Note: the PDK is modified. The flow below ran on IHP SG13G2 with a modified .lib file, in which the cells' delays, pin capacitances and power were randomly rescaled. The results are therefore not those of the original IHP SG13G2. The other PDK files (.lef, .gds, wire RC) are unchanged.

<file path="src/rtl/cnt_poll_master_pkg.sv">
// Shared types and defaults for the counter poll master.
package cnt_poll_master_pkg;

  localparam int unsigned DEF_NUM_CNT = 5;
  localparam int unsigned DEF_CNT_W   = 5;
  localparam int unsigned DEF_IDX_W   = 3;
  localparam int unsigned DEF_TIMEOUT = 8;
  localparam int unsigned DEF_SUM_W   = 8;

  typedef enum logic [2:0] {
    S_IDLE  = 3'd0,
    S_ISSUE = 3'd1,
    S_WAIT  = 3'd2,
    S_NEXT  = 3'd3,
    S_DONE  = 3'd4
  } state_e;

  // LSB position of snapshot entry i in the flattened snap bus.
  function automatic int unsigned snap_lsb(input int unsigned i, input int unsigned w);
    return i * w;
  endfunction

endpackage

</file>
<file path="src/rtl/cnt_poll_master_timer.sv">
// Response timeout down-counter: load on request, decrement while waiting.
module cnt_poll_master_timer #(
  parameter int unsigned TIMEOUT = 8
) (
  input  logic clk,
  input  logic reset,
  input  logic load,
  input  logic dec,
  output logic expired_c
);

  localparam int unsigned TW = $clog2(TIMEOUT + 1);

  logic [TW-1:0] count_q;
  logic [TW-1:0] count_d;

  always_comb begin
    count_d = count_q;
    if (load) begin
      count_d = TW'(TIMEOUT);
    end else if (dec && (count_q != '0)) begin
      count_d = count_q - TW'(1);
    end
  end

  // Last permitted wait cycle: a missing valid here means the index is dead.
  assign expired_c = (count_q == TW'(1));

  always_ff @(posedge clk) begin
    if (reset) begin
      count_q <= '0;
    end else begin
      count_q <= count_d;
    end
  end

endmodule

</file>
<file path="src/rtl/cnt_poll_master.sv">
// Sweeps all counter indices over req/valid, snapshots each count and sums them.
module cnt_poll_master
  import cnt_poll_master_pkg::*;
#(
  parameter int unsigned NUM_CNT = DEF_NUM_CNT,
  parameter int unsigned CNT_W   = DEF_CNT_W,
  parameter int unsigned IDX_W   = DEF_IDX_W,
  parameter int unsigned TIMEOUT = DEF_TIMEOUT,
  parameter int unsigned SUM_W   = DEF_SUM_W
) (
  input  logic                     clk,
  input  logic                     reset,
  input  logic                     start,
  input  logic                     idle,
  input  logic                     valid,
  input  logic [CNT_W-1:0]         data,
  output logic                     req,
  output logic [IDX_W-1:0]         idx,
  output logic [NUM_CNT*CNT_W-1:0] snap,
  output logic [SUM_W-1:0]         total,
  output logic [NUM_CNT-1:0]       err_mask,
  output logic                     busy,
  output logic                     done
);

  state_e               state_q, state_d;
  logic [IDX_W-1:0]     idx_q, idx_d;
  logic [CNT_W-1:0]     snap_q [NUM_CNT];
  logic [CNT_W-1:0]     snap_d [NUM_CNT];
  logic [SUM_W-1:0]     total_q, total_d;
  logic [NUM_CNT-1:0]   err_q, err_d;
  logic                 busy_q, busy_d;
  logic                 done_q, done_d;
  logic                 req_c;
  logic                 tmr_load;
  logic                 tmr_dec;
  logic                 tmr_expired_c;

  cnt_poll_master_timer #(
    .TIMEOUT (TIMEOUT)
  ) u_timer (
    .clk       (clk),
    .reset     (reset),
    .load      (tmr_load),
    .dec       (tmr_dec),
    .expired_c (tmr_expired_c)
  );

  always_comb begin
    state_d  = state_q;
    idx_d    = idx_q;
    snap_d   = snap_q;
    total_d  = total_q;
    err_d    = err_q;
    busy_d   = busy_q;
    done_d   = 1'b0;
    req_c    = 1'b0;
    tmr_load = 1'b0;
    tmr_dec  = 1'b0;

    case (state_q)
      S_IDLE: begin
        if (start) begin
          state_d = S_ISSUE;
          idx_d   = '0;
          total_d = '0;
          err_d   = '0;
          busy_d  = 1'b1;
        end
      end

      S_ISSUE: begin
        if (idle) begin
          req_c    = 1'b1;
          tmr_load = 1'b1;
          state_d  = S_WAIT;
        end
      end

      // A valid on the last permitted cycle beats the timeout.
      S_WAIT: begin
        if (valid) begin
          for (int i = 0; i < NUM_CNT; i++) begin
            if (idx_q == IDX_W'(i)) begin
              snap_d[i] = data;
            end
          end
          total_d = total_q + SUM_W'(data);
          state_d = S_NEXT;
        end else begin
          tmr_dec = 1'b1;
          if (tmr_expired_c) begin
            for (int i = 0; i < NUM_CNT; i++) begin
              if (idx_q == IDX_W'(i)) begin
                snap_d[i] = '0;
                err_d[i]  = 1'b1;
              end
            end
            state_d = S_NEXT;
          end
        end
      end

      S_NEXT: begin
        if (idx_q == IDX_W'(NUM_CNT - 1)) begin
          state_d = S_DONE;
          done_d  = 1'b1;
        end else begin
          idx_d   = idx_q + IDX_W'(1);
          state_d = S_ISSUE;
        end
      end

      S_DONE: begin
        busy_d  = 1'b0;
        idx_d   = '0;
        state_d = S_IDLE;
      end

      default: begin
        state_d = S_IDLE;
      end
    endcase
  end

  always_ff @(posedge clk) begin
    if (reset) begin
      state_q <= S_IDLE;
      idx_q   <= '0;
      snap_q  <= '{default: '0};
      total_q <= '0;
      err_q   <= '0;
      busy_q  <= 1'b0;
      done_q  <= 1'b0;
    end else begin
      state_q <= state_d;
      idx_q   <= idx_d;
      snap_q  <= snap_d;
      total_q <= total_d;
      err_q   <= err_d;
      busy_q  <= busy_d;
      done_q  <= done_d;
    end
  end

  // The request strobe follows idle in the issue cycle itself.
  assign req      = req_c;
  assign idx      = idx_q;
  assign total    = total_q;
  assign err_mask = err_q;
  assign busy     = busy_q;
  assign done     = done_q;

  for (genvar g = 0; g < NUM_CNT; g++) begin : g_snap
    assign snap[snap_lsb(g, CNT_W) +: CNT_W] = snap_q[g];
  end

endmodule

</file>
<file path="config.mk">
export PLATFORM = ihp-sg13g2
export DESIGN_NAME = cnt_poll_master
export DESIGN_NICKNAME = d
export VERILOG_FILES = /design/src/rtl/cnt_poll_master_pkg.sv /design/src/rtl/cnt_poll_master_timer.sv /design/src/rtl/cnt_poll_master.sv
export SDC_FILE = /design/constraint.sdc
export NUM_CORES = 1
export LEC_CHECK = 0
export BUFFER_PORTS_ARGS = -buffer_cell sg13g2_buf_4
export CAP_MARGIN = 20
export CORE_MARGIN = 20
export CORE_UTILIZATION = 45
export DETAILED_ROUTE_END_ITERATION = 10
export LIB_FILES = /design/modified/sg13g2_stdcell_typ_1p20V_25C.lib
export PLACE_DENSITY = 0.68
export SLEW_MARGIN = 10
export SYNTH_ARGS = -nofsm -noshare
export SYNTH_HDL_FRONTEND = slang
export SYNTH_SLANG_ARGS = --single-unit
</file>
<file path="constraint.sdc">
create_clock -name clk -period 2.3 [get_ports clk]
set_input_delay 0.46 -clock clk [delete_from_list [all_inputs] [get_ports clk]]
set_output_delay 0.46 -clock clk [all_outputs]
set_load 0.05 [all_outputs]
</file>
<file path="ihp-sg13g2_excerpts/config.mk">
# Excerpt of ihp-sg13g2/config.mk
# A value set with ?= is a default, which the design's own settings replace.
export DONT_USE_CELLS += \
sg13g2_lgcp_1 \
sg13g2_sighold \
sg13g2_slgcp_1 \
sg13g2_dfrbp_2
export MIN_ROUTING_LAYER    ?= Metal2
export MAX_ROUTING_LAYER    ?= Metal5
</file>
<file path="ihp-sg13g2_excerpts/tech.lef">
# Excerpt of ihp-sg13g2/lef/sg13g2_tech.lef
LAYER Metal1
  TYPE ROUTING ;
  DIRECTION HORIZONTAL ;
  PITCH 0.42 ;
  WIDTH 0.16 ;
END Metal1
LAYER Metal2
  TYPE ROUTING ;
  DIRECTION VERTICAL ;
  PITCH 0.48 ;
  WIDTH 0.20 ;
END Metal2
LAYER Metal3
  TYPE ROUTING ;
  DIRECTION HORIZONTAL ;
  PITCH 0.42 ;
  WIDTH 0.20 ;
END Metal3
LAYER Metal4
  TYPE ROUTING ;
  DIRECTION VERTICAL ;
  PITCH 0.48 ;
  WIDTH 0.20 ;
END Metal4
LAYER Metal5
  TYPE ROUTING ;
  DIRECTION HORIZONTAL ;
  PITCH 0.42 ;
  WIDTH 0.20 ;
END Metal5
# Excerpt of ihp-sg13g2/lef/sg13g2_stdcell.lef
SITE CoreSite
  CLASS CORE ;
  SIZE 0.48 BY 3.78 ;
END CoreSite
</file>
<file path="ihp-sg13g2_excerpts/setRC.tcl">
# Excerpt of ihp-sg13g2/setRC.tcl
# Resistance in kohm and capacitance in pF, per um of wire. Final timing uses extracted values instead.
set_layer_rc -layer Metal2 -resistance 2.53519E-03 -capacitance 1.69121E-04
set_layer_rc -layer Metal3 -resistance 1.54329E-03 -capacitance 1.82832E-04
set_layer_rc -layer Metal4 -resistance 6.31424E-04 -capacitance 1.66454E-04
set_layer_rc -layer Metal5 -resistance 6.84051E-04 -capacitance 8.57431E-05
set_wire_rc -signal -resistance 2.07259E-03 -capacitance 1.73072E-04
set_wire_rc -clock -resistance 2.48603E-03 -capacitance 1.44812E-04
</file>
<file path="ihp-sg13g2_excerpts/modified/cells.lib">
/* Modified .lib (not the original IHP SG13G2 values) */
/* Excerpt of the modified library that the flow read. It holds, for a selection of cell families,
   the type with the most total area after synthesis (run 1). Some cells of the worst setup path
   after layout (run 1) are included. Delay tables are given for some arcs of that path, cut to the
   rows and columns near its slews and loads. Further tables are examples, with their first few
   index points only. Other cells, attributes and tables are omitted. */
/* /design/modified/sg13g2_stdcell_typ_1p20V_25C.lib (modified) */
library (sg13g2_stdcell_typ_1p20V_25C) {
  delay_model : table_lookup;
  capacitive_load_unit (1,pf);
  leakage_power_unit : "1pW";
  time_unit : "1ns";
  voltage_unit : "1V";
  nom_voltage : 1.2;
  power_lut_template (POWER_7x7ds1) {
    variable_1 : input_transition_time;
    variable_2 : total_output_net_capacitance;
  }
  lu_table_template (TIMING_DELAY_7x7ds1) {
    variable_1 : input_net_transition;
    variable_2 : total_output_net_capacitance;
  }
  power_lut_template (passive_POWER_7x1ds1) {
    variable_1 : input_transition_time;
  }
  cell (sg13g2_a21oi_1) {
    area : 9.072;
    cell_leakage_power : 65.2519;
    pin (Y) {
      direction : "output";
      function : "!((A1*A2)+B1)";
      timing () {
        related_pin : "A1";
        timing_sense : negative_unate;
        timing_type : combinational;
        cell_rise (TIMING_DELAY_7x7ds1) {
          index_1 ("0.0186, 0.0966");
          index_2 ("0.001, 0.0234, 0.039");
          values ( \
            "0.041281, 0.157259, 0.236488", \
            "0.0639301, 0.185823, 0.265425" \
          );
        }
      }
      internal_power () {
        related_pin : "B1";
        rise_power (POWER_7x7ds1) {
          index_1 ("0.0186, 0.0966, 0.174");
          index_2 ("0.001, 0.0234, 0.039");
          values ( \
            "0.00138901, 0.00166615, 0.00164058", \
            "0.00135219, 0.00151201, 0.00154175", \
            "0.00144758, 0.00146459, 0.00150145" \
          );
        }
      }
    }
    pin (A1) {
      direction : "input";
      capacitance : 0.0030742;
    }
    pin (A2) {
      direction : "input";
      capacitance : 0.00311048;
    }
    pin (B1) {
      direction : "input";
      capacitance : 0.00293586;
    }
  }
  cell (sg13g2_and2_1) {
    area : 9.072;
    cell_leakage_power : 90.8226;
    pin (X) {
      direction : "output";
      function : "(A*B)";
      timing () {
        related_pin : "A";
        timing_sense : positive_unate;
        timing_type : combinational;
        cell_rise (TIMING_DELAY_7x7ds1) {
          index_1 ("0.0186, 0.0966");
          index_2 ("0.001, 0.0234, 0.039");
          values ( \
            "0.052375, 0.106715, 0.14124", \
            "0.0778049, 0.132914, 0.167379" \
          );
        }
      }
    }
    pin (A) {
      direction : "input";
      capacitance : 0.00294937;
    }
    pin (B) {
      direction : "input";
      capacitance : 0.0029419;
    }
  }
  cell (sg13g2_buf_1) {
    area : 7.2576;
    cell_leakage_power : 95.9758;
    pin (X) {
      direction : "output";
      function : "A";
    }
    pin (A) {
      direction : "input";
      capacitance : 0.002535;
    }
  }
  cell (sg13g2_buf_4) {
    area : 14.5152;
    pin (X) {
      direction : "output";
      function : "A";
      timing () {
        related_pin : "A";
        timing_sense : positive_unate;
        timing_type : combinational;
        cell_rise (TIMING_DELAY_7x7ds1) {
          index_1 ("0.0186, 0.0966, 0.174, 0.3294");
          index_2 ("0.001, 0.0936");
          values ( \
            "0.0687368, 0.142078", \
            "0.109185, 0.183673", \
            "0.137807, 0.214694", \
            "0.180436, 0.262528" \
          );
        }
      }
    }
    pin (A) {
      direction : "input";
      capacitance : 0.00414641;
    }
  }
  cell (sg13g2_dfrbpq_1) {
    area : 48.9888;
    cell_leakage_power : 428.833;
    pin (Q) {
      direction : "output";
      function : "IQ";
      timing () {
        related_pin : "CLK";
        timing_sense : non_unate;
        timing_type : rising_edge;
        cell_rise (TIMING_DELAY_7x7ds1) {
          index_1 ("0.0186, 0.0966, 0.174");
          index_2 ("0.001, 0.0234");
          values ( \
            "0.135991, 0.192754", \
            "0.168678, 0.225941", \
            "0.19101, 0.248168" \
          );
        }
      }
    }
    pin (CLK) {
      direction : "input";
      capacitance : 0.00232653;
      internal_power () {
        rise_power (passive_POWER_7x1ds1) {
          index_1 ("0.0186, 0.0966, 0.174");
          values ( \
            "0.00629668, 0.00607648, 0.00609153" \
          );
        }
      }
    }
    pin (D) {
      direction : "input";
      capacitance : 0.00119248;
    }
    pin (RESET_B) {
      direction : "input";
      capacitance : 0.00427279;
    }
    ff (IQ,IQN) {
      clear : "RESET_B'";
      clocked_on : "CLK";
      next_state : "D";
    }
  }
  cell (sg13g2_inv_1) {
    area : 5.4432;
    cell_leakage_power : 61.1131;
    pin (Y) {
      direction : "output";
      function : "!(A)";
      timing () {
        related_pin : "A";
        timing_sense : negative_unate;
        timing_type : combinational;
        cell_rise (TIMING_DELAY_7x7ds1) {
          index_1 ("0.0186, 0.0966");
          index_2 ("0.001, 0.0234, 0.039");
          values ( \
            "0.0115162, 0.0475423, 0.0717567", \
            "0.0223067, 0.0713322, 0.0965115" \
          );
        }
      }
    }
    pin (A) {
      direction : "input";
      capacitance : 0.00260938;
    }
  }
  cell (sg13g2_mux2_1) {
    area : 18.144;
    cell_leakage_power : 174.901;
    pin (X) {
      direction : "output";
      function : "(!S*A0)+(S*A1)";
      timing () {
        related_pin : "A0";
        timing_sense : positive_unate;
        timing_type : combinational;
        cell_rise (TIMING_DELAY_7x7ds1) {
          index_1 ("0.0186, 0.0966");
          index_2 ("0.001, 0.0234");
          values ( \
            "0.0482127, 0.0913093", \
            "0.0698852, 0.113185" \
          );
        }
      }
      internal_power () {
        related_pin : "S";
        rise_power (POWER_7x7ds1) {
          index_1 ("0.0186, 0.0966");
          index_2 ("0.001, 0.0234, 0.039");
          values ( \
            "0.00553683, 0.005769, 0.00578577", \
            "0.00548111, 0.00570151, 0.00573713" \
          );
        }
      }
    }
    pin (A0) {
      direction : "input";
      capacitance : 0.00339227;
    }
    pin (A1) {
      direction : "input";
      capacitance : 0.00351922;
    }
    pin (S) {
      direction : "input";
      capacitance : 0.00616138;
    }
  }
  cell (sg13g2_nand2_1) {
    area : 7.2576;
    cell_leakage_power : 51.9972;
    pin (Y) {
      direction : "output";
      function : "!(A*B)";
      timing () {
        related_pin : "B";
        timing_sense : negative_unate;
        timing_type : combinational;
        cell_fall (TIMING_DELAY_7x7ds1) {
          index_1 ("0.0186, 0.0966, 0.174");
          index_2 ("0.001, 0.0234");
          values ( \
            "0.0333079, 0.121766", \
            "0.0567097, 0.156807", \
            "0.0702726, 0.186541" \
          );
        }
      }
    }
    pin (A) {
      direction : "input";
      capacitance : 0.00271277;
    }
    pin (B) {
      direction : "input";
      capacitance : 0.00279943;
    }
  }
  cell (sg13g2_nor2_1) {
    area : 7.2576;
    cell_leakage_power : 87.0697;
    pin (Y) {
      direction : "output";
      function : "!(A+B)";
    }
    pin (A) {
      direction : "input";
      capacitance : 0.00279743;
    }
    pin (B) {
      direction : "input";
      capacitance : 0.00268554;
    }
  }
  cell (sg13g2_nor3_1) {
    area : 9.072;
    pin (Y) {
      direction : "output";
      function : "!(A+B+C)";
      timing () {
        related_pin : "C";
        timing_sense : negative_unate;
        timing_type : combinational;
        cell_rise (TIMING_DELAY_7x7ds1) {
          index_1 ("0.0186, 0.0966");
          index_2 ("0.001, 0.0234");
          values ( \
            "0.0533209, 0.248226", \
            "0.0775302, 0.27676" \
          );
        }
      }
    }
    pin (A) {
      direction : "input";
      capacitance : 0.0027701;
    }
    pin (B) {
      direction : "input";
      capacitance : 0.00278048;
    }
    pin (C) {
      direction : "input";
      capacitance : 0.00266686;
    }
  }
  cell (sg13g2_o21ai_1) {
    area : 9.072;
    cell_leakage_power : 106.378;
    pin (Y) {
      direction : "output";
      function : "!((A1+A2)*B1)";
      timing () {
        related_pin : "A1";
        timing_sense : negative_unate;
        timing_type : combinational;
        cell_rise (TIMING_DELAY_7x7ds1) {
          index_1 ("0.0186, 0.0966");
          index_2 ("0.001, 0.0234, 0.039");
          values ( \
            "0.0621626, 0.207973, 0.307815", \
            "0.0886739, 0.23811, 0.338215" \
          );
        }
      }
    }
    pin (A1) {
      direction : "input";
      capacitance : 0.00310183;
    }
    pin (A2) {
      direction : "input";
      capacitance : 0.00307335;
    }
    pin (B1) {
      direction : "input";
      capacitance : 0.00295286;
    }
  }
  cell (sg13g2_or2_1) {
    area : 9.072;
    cell_leakage_power : 128.682;
    pin (X) {
      direction : "output";
      function : "(A+B)";
      timing () {
        related_pin : "A";
        timing_sense : positive_unate;
        timing_type : combinational;
        cell_rise (TIMING_DELAY_7x7ds1) {
          index_1 ("0.0186, 0.0966, 0.174");
          index_2 ("0.001, 0.0234");
          values ( \
            "0.0315654, 0.068511", \
            "0.052377, 0.0896157", \
            "0.0657983, 0.103524" \
          );
        }
      }
    }
    pin (A) {
      direction : "input";
      capacitance : 0.00271563;
    }
    pin (B) {
      direction : "input";
      capacitance : 0.00252683;
    }
  }
  cell (sg13g2_tiehi) {
    area : 7.2576;
    cell_leakage_power : 32.517;
    pin (L_HI) {
      direction : "output";
      function : "1";
    }
  }
  cell (sg13g2_xnor2_1) {
    area : 14.5152;
    cell_leakage_power : 124.651;
    pin (Y) {
      direction : "output";
      function : "!(A^B)";
      timing () {
        related_pin : "A";
        timing_sense : non_unate;
        timing_type : combinational;
        cell_rise (TIMING_DELAY_7x7ds1) {
          index_1 ("0.0186, 0.0966, 0.174");
          index_2 ("0.001, 0.0234");
          values ( \
            "0.0369893, 0.126762", \
            "0.0557177, 0.148636", \
            "0.0673521, 0.16753" \
          );
        }
      }
    }
    pin (A) {
      direction : "input";
      capacitance : 0.0053407;
    }
    pin (B) {
      direction : "input";
      capacitance : 0.00483389;
    }
  }
}
</file>
# results with the modified .lib
**Cells and area after synthesis (run 1), for the excerpt's cell types**

Cells by type:

| cell | count | area (µm²) |
|---|---|---|
| dfrbpq_1 | 50 | 2449.4 |
| a21oi_1 | 36 | 326.6 |
| mux2_1 | 12 | 217.7 |
| nor2_1 | 29 | 210.5 |
| nand2_1 | 28 | 203.2 |
| o21ai_1 | 20 | 181.4 |
| and2_1 | 18 | 163.3 |
| nor3_1 | 11 | 99.8 |
| buf_1 | 11 | 79.8 |
| inv_1 | 11 | 59.9 |
| or2_1 | 2 | 18.1 |
| buf_4 | 1 | 14.5 |
| xnor2_1 | 1 | 14.5 |
| tiehi | 1 | 7.3 |
| types not in the excerpt (18) | 52 | 584.1 |
| total | 283 | 4630.2 |

**Worst setup path after layout (run 1), arc by arc**

Extracted parasitics: loads include the wires, and delays are computed at the effective capacitance, not at the whole load.

- Kind: input port to output port
- Arrival at the input port: 0.4600 ns

Arc by arc:

| cell | timing arc | edges | input wire delay (ns) | slew at the input (ns) | fanout | output load (pF) | arc delay (ns) |
|---|---|---|---|---|---|---|---|
| buf_4 | A -> X | rise -> rise | 0.0001 | 0.0001 | 1 | 0.0040 | 0.0616 |
| nand2_1 | B -> Y | rise -> fall | 0.0000 | 0.0206 | 3 | 0.0109 | 0.0730 |
| nor3_1 | C -> Y | fall -> rise | 0.0001 | 0.0852 | 2 | 0.0088 | 0.1436 |
| buf_4 | A -> X | rise -> rise | 0.0001 | 0.1452 | 1 | 0.0526 | 0.1690 |

- Arrival time: 0.9081 ns
- Required time: 1.8400 ns
- Path slack: 0.9319 ns

# results with the modified .lib
==> results of run 1 <==
## per-layer routing
layer / part of all wire / wire length (um) / vias up / global-route usage
Metal1: - / - / 1189 / -
Metal2: 0.55 / 4960 / 981 / 0.170
Metal3: 0.43 / 3870 / 36 / 0.0974
Metal4: 0.015 / 138 / 0 / 0
Metal5: 0 / 0 / - / 0
## cells by family after synthesis
family / count (synthesis) / share of synthesized area
AO/OA/AOI/OAI: 63 / 0.129
XOR/XNOR: 2 / 0.00627
buffers and inverters: 23 / 0.0333
flip-flops: 50 / 0.529
multiplexers: 12 / 0.0470
other: 1 / 0.00157
AND/OR/NAND/NOR: 132 / 0.254
## worst reg2reg max path: cells and delay by family (launching register included)
kind / cells / stage delay, ps
multiplexers: 1 / 130
flip-flops: 1 / 220
AND/OR/NAND/NOR: 5 / 820
## area by class of cell
cell class / instances / area, sq um
Fill cell: 548 / 3970
Timing Repair Buffer: 67 / 871
Multi-Input combinational cell: 209 / 2020
Tie cell: 50 / 363
Inverter: 11 / 59.9
Sequential cell: 50 / 2450
Clock buffer: 15 / 174
## report_power, final
part | switching (uW) | internal (uW) | total, uW
combinational | 77.5 | 26.3 | 104
clock | 180 | 104 | 284
sequential | 8.85 | 677 | 686
## worst max path at each step
stage | end | depth (start not counted)
6_report | req | 4
5_1_grt | req | 3
4_1_cts | req | 4
3_5_place_dp | total[6]$_SDFFE_PP0P_ | 7
3_3_place_gp | total[6]$_SDFFE_PP0P_ | 7
2_1_floorplan | req | 2
## through the flow
| stage | utilization | total power, uW | setup WS (ps) |
|---|---|---|---|
| floorplan | - | 760 | 807 |
| global placement | 0.582 | 795 | 829 |
| detailed placement | 0.582 | 797 | 804 |
| CTS | 0.599 | 1090 | 921 |
| global route | 0.599 | 1130 | 818 |
| finish | 0.599 | 1070 | 932 |
## sequential cells by signal (all words and copies together), names as in the netlist
register	flops
snap	25
busy	1
state_q	3
err_mask	5
idx	3
done	1
total	8
u_timer.count_q	4
## cell usage in the layout (no fill, tap or decap), drive strengths merged, types with 3 or more instances in the layout
master and n:
nand3b 3, o21ai 20, nor3 12, buf 82, nor2 30, nor4 3
nand2 28, a22oi 3, or2 3, a221oi 4, tiehi 50, nand2b 16
nand3 5, dfrbpq 50, inv 11, nor2b 6, and2 18, mux2 12
a21oi 36
==> run summary, run 1 <==
The flow ran to the end, and the final reports show no timing, DRC or antenna violations. The destination of the worst register-to-register timing path is snap[14]$_SDFFE_PP0P_. The initial antenna violation count came out at 0. The worst endpoint required time is 1840 ps. The core region is 9910 sq um. The most common cell type on the critical path is buf_4. The post-synthesis cell type count came out at 32. The number of buffers on the longest clock path came out at 2. The cell area after technology mapping is approximately 4600 sq um. Post-CTS repair changed the size of 0 cells. The largest stage delay on the critical path came out at 170 ps. The count of final setup violators came out at 0. The hold-fix buffer count after cts is 0. TritonCTS created 9 clock buffers. The global-route usage over all layers is 0.0645. The number of design rule violations left after detail routing came out at 0.

The first-pass iteration count of the detailed router is 4. The power per unit of standard cell area is 181 nW/um^2. The fraction of synthesized cell area taken by the top area cell type is 0.529. The worst setup path startpoint is idle. The clock insertion delay at the later pin of the skew report is 230 ps.

The depth of the CTS H-tree is 3. Counting instances in the post-synthesis netlist gives the leading cell types as dfrbpq_1 (50), a21oi_1 (36), nor2_1 (29). The cell sitting at the root of the clock tree is a buf_4.

The residual overflow from global routing is 0. Static timing analysis puts the maximum clock frequency at around 730 MHz. The post-detailed-placement half-perimeter wirelength is approximately 7000 um.

Setup repair after global routing left no endpoint under its margin. The worst register-to-register path has a depth of 6. The design area came out at 5940 sq um. Along the worst hold path, the cell count comes to 2. The tool flagged a number of max-cap violations equal to 0. STA classifies the critical path startpoint as an input pin. After synthesis, the cell types taking the most area are dfrbpq_1 (53%), a21oi_1 (7.1%), mux2_1 (4.7%).

The path class of the lowest-slack min-delay path is reg -> reg. Grouping stages by cell kind, the critical path spends the most delay in buffers and inverters. The final weighted congestion in routability-driven placement is 0.495. The count of endpoints failing hold in the final timing report came out at 0. The max-fanout violation count is 0.

The relative slew slack is 0.842. The post-placement cell area is between 5000 and 6000 sq um. The pin count of the biggest net entering global routing is 9.

In this run, placement finished with an instance count of just under 400. The count of cells in the finished layout, fillers not included, comes to 402. Of the cells placed in the final design, the portion with a size suffix greater than 1 is 0.169. The antenna cell count came out at 0. TritonCTS built the clock tree. For this block, the initial DRC count from the detailed router was 107. The signal on the critical path passes through buf_4 > nand2_1 > nor3_1 > buf_4.

Among all cell types in the netlist, the one instantiated most often is dfrbpq_1. The most frequently used flop master after synthesis is dfrbpq_1. The final route contains 2206 vias. The floorplan die width is ~140 um.

The number of nets in the layout is 408. The worst register-to-register path has a setup slack of 1030 ps. The wire length of the first global-routing pass is 14400 um. The height of the die is 141 um.

The worst register-to-register path begins at state_q[0]$_SDFFE_PP0P_. The via count of the first global-routing pass came out at 2290. The synthesis-to-layout area growth came out at 28.2%. CTS saw 50 sinks. The number of top-level pins is 54. The shortest period the worst path allows is 1370 ps.

The maximum fanout count along the critical path came out at 3. The number of synthesized register bits is 50. The well-tap cell count came out at 0.

Clock skew on the completed layout was measured at 4.49 ps. The post-route setup TNS came out at 0 ps. The max-slew violation total from the final report came out at 0. The critical path data arrival time is 910 ps. The routed design has approximately 9000 um of wire.

The end of the worst hold path is err_mask[2]$_SDFFE_PP0P_. The area of the die came out at 20000 sq um. The post-route worst hold slack is 252 ps.

The number of synthesis warnings came out at 1. Buffers placed on the I/O ports in this run total 53. The maximum ir drop on the vdd rail is 0.00122 V. After clock tree synthesis, the clock-pin slew on the worst setup and hold paths is 40 ps. The effective utilization at floorplan came out at 0.467.

The detail route stage leaves a number of antenna-violating nets equal to 0. The post-synthesis sequential area ratio is 0.529. Once the clock tree was built, the setup fixing pass inserted 0 buffers.

STA classifies the critical path endpoint as an output pin. In this run the most critical hold path is launched from err_mask[2]$_SDFFE_PP0P_. At the pin with the least slew margin, the transition time is 395 ps. The type of the worst setup path is in -> out. dfrbpq_1 takes more of the synthesized area than any other cell.

In the finished design, the share of the clock period the worst path needs comes to 0.595. The number of rows in the core area is 26. The number of buffer and inverter stages on the critical path is 2. The number of vias per cell came out at 5.49. The average wire per standard cell came out at 22.3 um. The slowest library cell on the worst path is buf_4. For this design the static power due to leakage is 0.174 uW. The mean cell area of the mapped netlist is around 16 sq um. The post-synthesis cell count is 283.
Note: power is estimated with default switching activity, not from simulation.
==> run 2: changes to the inputs <==
--- a/config.mk
+++ b/config.mk
@@ -5,13 +5,14 @@
 export SDC_FILE = /design/constraint.sdc
 export NUM_CORES = 1
 export LEC_CHECK = 0
+export ABC_AREA = 1
 export BUFFER_PORTS_ARGS = -buffer_cell sg13g2_buf_4
 export CAP_MARGIN = 20
 export CORE_MARGIN = 20
 export CORE_UTILIZATION = 45
 export DETAILED_ROUTE_END_ITERATION = 10
 export LIB_FILES = /design/modified/sg13g2_stdcell_typ_1p20V_25C.lib
-export PLACE_DENSITY = 0.68
+export PLACE_DENSITY = 0.72
 export SLEW_MARGIN = 10
 export SYNTH_ARGS = -nofsm -noshare
 export SYNTH_HDL_FRONTEND = slang
==> constraint.sdc (replaced) <==
create_clock -name clk -period 1.2 [get_ports clk]
set_input_delay 0.24 -clock clk [delete_from_list [all_inputs] [get_ports clk]]
set_output_delay 0.24 -clock clk [all_outputs]
set_load 0.05 [all_outputs]
# results with the modified .lib
==> run summary, run 2 <==
The register clock-pin slew on the reported worst setup and hold paths was 40 ps (about the same). The max-slew violation total from the final report is 0 (unchanged). The maximum ir drop on the vdd rail is 0.00483 V (+300%). The number of synthesized register bits is 50 (unchanged). The residual overflow from global routing is 0 (unchanged). STA classifies the critical path endpoint as an output pin. STA classifies the critical path startpoint as a flip-flop. The critical path in this run is classified as reg -> out. The number of clock sinks came out at 50 (unchanged). The floorplan die width is 138 um (-2.3%).

The critical path data arrival time is 820 ps (-90 ps). The largest individual stage delay along the critical path comes from the cell dfrbpq_1. The initial antenna violation count is 0 (unchanged). In the layout the commonest cells are buf_4 (62), dfrbpq_1 (50), tiehi (50). The gate family responsible for the most delay along the worst path is simple AND/OR/NAND/NOR gates. The flow ran to the end, and the final reports show no timing, DRC or antenna violations. The most common cell in the netlist is dfrbpq_1. The final weighted congestion in routability-driven placement is 0.514 (+3.9%). Leaving out fill and tap cells, the most frequent cell in the layout is buf_4. The post-CTS setup-driven buffer insertion count was 0 (unchanged). The count of max-cap constraint violations is 0 (unchanged). Setup repair after global routing left no endpoint under its margin. The number of design rule violations left after detail routing came to 0 (unchanged). The share of final-layout standard cells stronger than drive strength 1 was 0.230 (+0.0612).

The via count of the first global-routing pass was 2139 (-6.6%). The height of the die came out at 138 um (-2.3%). The depth of the CTS H-tree came out at 3 (unchanged).

The number of vias per cell is 5.21 (-5.1%). The number of placed cells counting well taps was 380 (-1.8%). The mean cell area of the mapped netlist was 16.1 sq um (-1.5%). Relative to the synthesized area, the layout overhead comes to 31.6%. The clock insertion delay at the later pin of the skew report came out at 230 ps (about the same). The reported net switching power is 846 uW (+220%). The combinational share of power is 0.234 (+0.137). The number of fillers in the final layout is 504 (-8.0%).

The number of antenna-violating nets in the routed design is 0 (unchanged). The number of synthesis warnings came out at 1 (unchanged). The switching share of power is 0.331 (+0.0822). The path class of the lowest-slack min-delay path is in -> reg. The wire length of the first global-routing pass is 13300 um (-7.7%). The relative contribution of sequential cells to total power came out at 0.554 (-0.085). dfrbpq_1 takes more of the synthesized area than any other cell. The sum of routed wire length over all layers came out at 8280 um (-7.6%).

The number of buffer and inverter stages on the critical path was 1 (-1). The worst endpoint required time is 960 ps (-880 ps). The post-route core utilization came out at 0.616 (+0.0170). The relative slew slack is 0.920 (+0.0781). The count of input and output buffers came out at 53 (unchanged).

The clock root buffer is buf_4. The signal on the critical path passes through nand3_1 > nor2_1 > buf_4. The total CTS buffers is 9 (unchanged).

The flip-flop count of the largest register after layout is 25 (unchanged). In the synthesized netlist the dominant register cell turns out to be dfrbpq_1. Dividing the final minimum period by the clock period gives 0.882. The fraction of synthesized cell area taken by the top area cell type is 0.565 (+0.0361). The max-fanout violation count is 0 (unchanged). The area of the die is 19100 sq um (-4.6%).

The average wire per standard cell came to 21.0 um (-5.9%). The cell area after technology mapping is 4330 sq um (-6.4%). The shortest period the worst path allows came out at 1060 ps. The well-tap cell count is 0 (unchanged).

The count of final setup violators is 0 (unchanged). The effective utilization at floorplan is 0.468 (+0.00103). The hold-fix buffer count after cts came out at 0 (unchanged). After synthesis, the most frequently instantiated cells are dfrbpq_1 (50), a21oi_1 (49), o21ai_1 (33). The post-synthesis cell type count is 27 (-16%). The count of endpoints failing hold in the final timing report is 0 (unchanged).

The final instance count without filler cells came to 395 (-1.7%). The design area is 5700 sq um (-3.9%). The leakage dissipation came out at 0.158 uW (-9.3%). The internal power is 1710 uW (+110%). The antenna cell count is 0 (unchanged).

The number of top-level pins came out at 54 (unchanged). The power per unit of standard cell area is 449 nW/um^2 (+150%). The first-pass iteration count of the detailed router is 4 (unchanged).

The maximum fanout count along the critical path came to 4 (+1). The final clock skew is 5.85 ps (+1.36 ps). The post-synthesis sequential area ratio came out at 0.565 (+0.0361). The violation count after the first detailed-routing iteration is 118 (+10%). The number of buffers on the longest clock path was 2 (unchanged).

The global-route usage over all layers is 0.0617 (-0.00286). The clock share of power came out at 0.212 (-0.053). The post-synthesis cell count came out at 269 (-4.9%).

Timing would allow up to approximately 950 MHz. The post-route setup TNS came out at 0 ps (unchanged). The actual slew at the worst max-slew pin was 200 ps (-196 ps). Sorting the synthesized cells by area gives the leading types as dfrbpq_1 (57%), a21oi_1 (10%), o21ai_1 (6.9%). The post-detailed-placement half-perimeter wirelength is 6720 um (-5.2%). The area of the placeable core came out at 9250 sq um (-6.6%).

The number of rows in the core area came out at 25 (-3.8%). The number of nets in the layout is 401 (-1.7%). The largest stage delay on the critical path was 190 ps (+20 ps). The number of vias after detailed routing came out at 2056 (-6.8%). The post-placement cell area is 5530 sq um (-4.1%).

The pin count of the biggest net entering global routing is 9 (unchanged). The clock tree from TritonCTS is done. The number of resized instances in the post-cts repair step came out at 0 (unchanged).
[run 2: cell count changes in the layout (fill, tap and decap cells not counted), sizes merged, moves of 12 or more]
cell / before / now
inv: 11 / 37
nor2: 30 / 18
o21ai: 20 / 33
mux2: 12 / 0
and2: 18 / 0
a21oi: 36 / 52
[run 2: logic make-up after synthesis]
family | after synthesis | share of synthesized area
and+or+nand+nor | 85 | 0.171
xor gates and xnor gates | 5 | 0.0167
AOI/OAI and AO/OA | 88 | 0.190
buffers and inverters | 40 | 0.0548
other | 1 | 0.00167
DFF | 50 | 0.565
[run 2: stage by stage]
stage | hold WS [ps] | power (uW) | setup WS, ps
floorplan | 249 | 1840 | 232
global placement | 256 | 2020 | 198
detailed placement | 258 | 2030 | 174
CTS | 150 | 2580 | 126
global route | 134 | 2720 | 29.4
finish | 154 | 2560 | 142
[run 2: final timing paths]
kind                                                      start                  endpoint  slack, ps  cells after the start
worst max-delay path                    state_q[0]$_SDFFE_PP0P_                       req        140                      3
worst min register to register         err_mask[0]$_SDFFE_PP0P_  err_mask[0]$_SDFFE_PP0P_        260                      2
worst min-delay path                                      reset       idx[1]$_SDFFE_PP0P_        150                      2
worst max register to register  u_timer.count_q[0]$_SDFFE_PP0P_     snap[12]$_SDFFE_PP0P_        150                      9
[run 2: layout make-up]
class | instances | area (sq um) | area share
flip-flops and latches | 50 | 2450 | 0.430
repair buffers | 65 | 860 | 0.151
tie cells | 50 | 363 | 0.0636
multi-input cells | 178 | 1640 | 0.288
inverters | 37 | 216 | 0.0379
clock buffers | 15 | 174 | 0.0305
[run 2: worst reg2reg max path, stage delays in order, from the launching register on]
cell      delay, ps
dfrbpq_1        190
inv_1            40
nor4_1          130
inv_1            50
a21oi_1         150
nand2_1          90
inv_2            30
buf_1           130
o21ai_1          80
a21oi_1          60
[run 2: per-layer routing]
metal   GRT usage  up-vias  routed length (um)
Metal4   0.000485        0                 101
Metal3     0.0915       25                3430
Metal5          0        -                   0
Metal1          -     1136                   -
Metal2      0.164      895                4750
[run 2: power groups by stage]
stage / clock network, uW / logic, uW / registers [uW]
2_1_floorplan: 0 / 307 / 1530
3_3_place_gp: 0 / 594 / 1430
3_5_place_dp: 0 / 597 / 1430
4_1_cts: 568 / 599 / 1420
5_1_grt: 632 / 670 / 1420
6_report: 543 / 598 / 1420
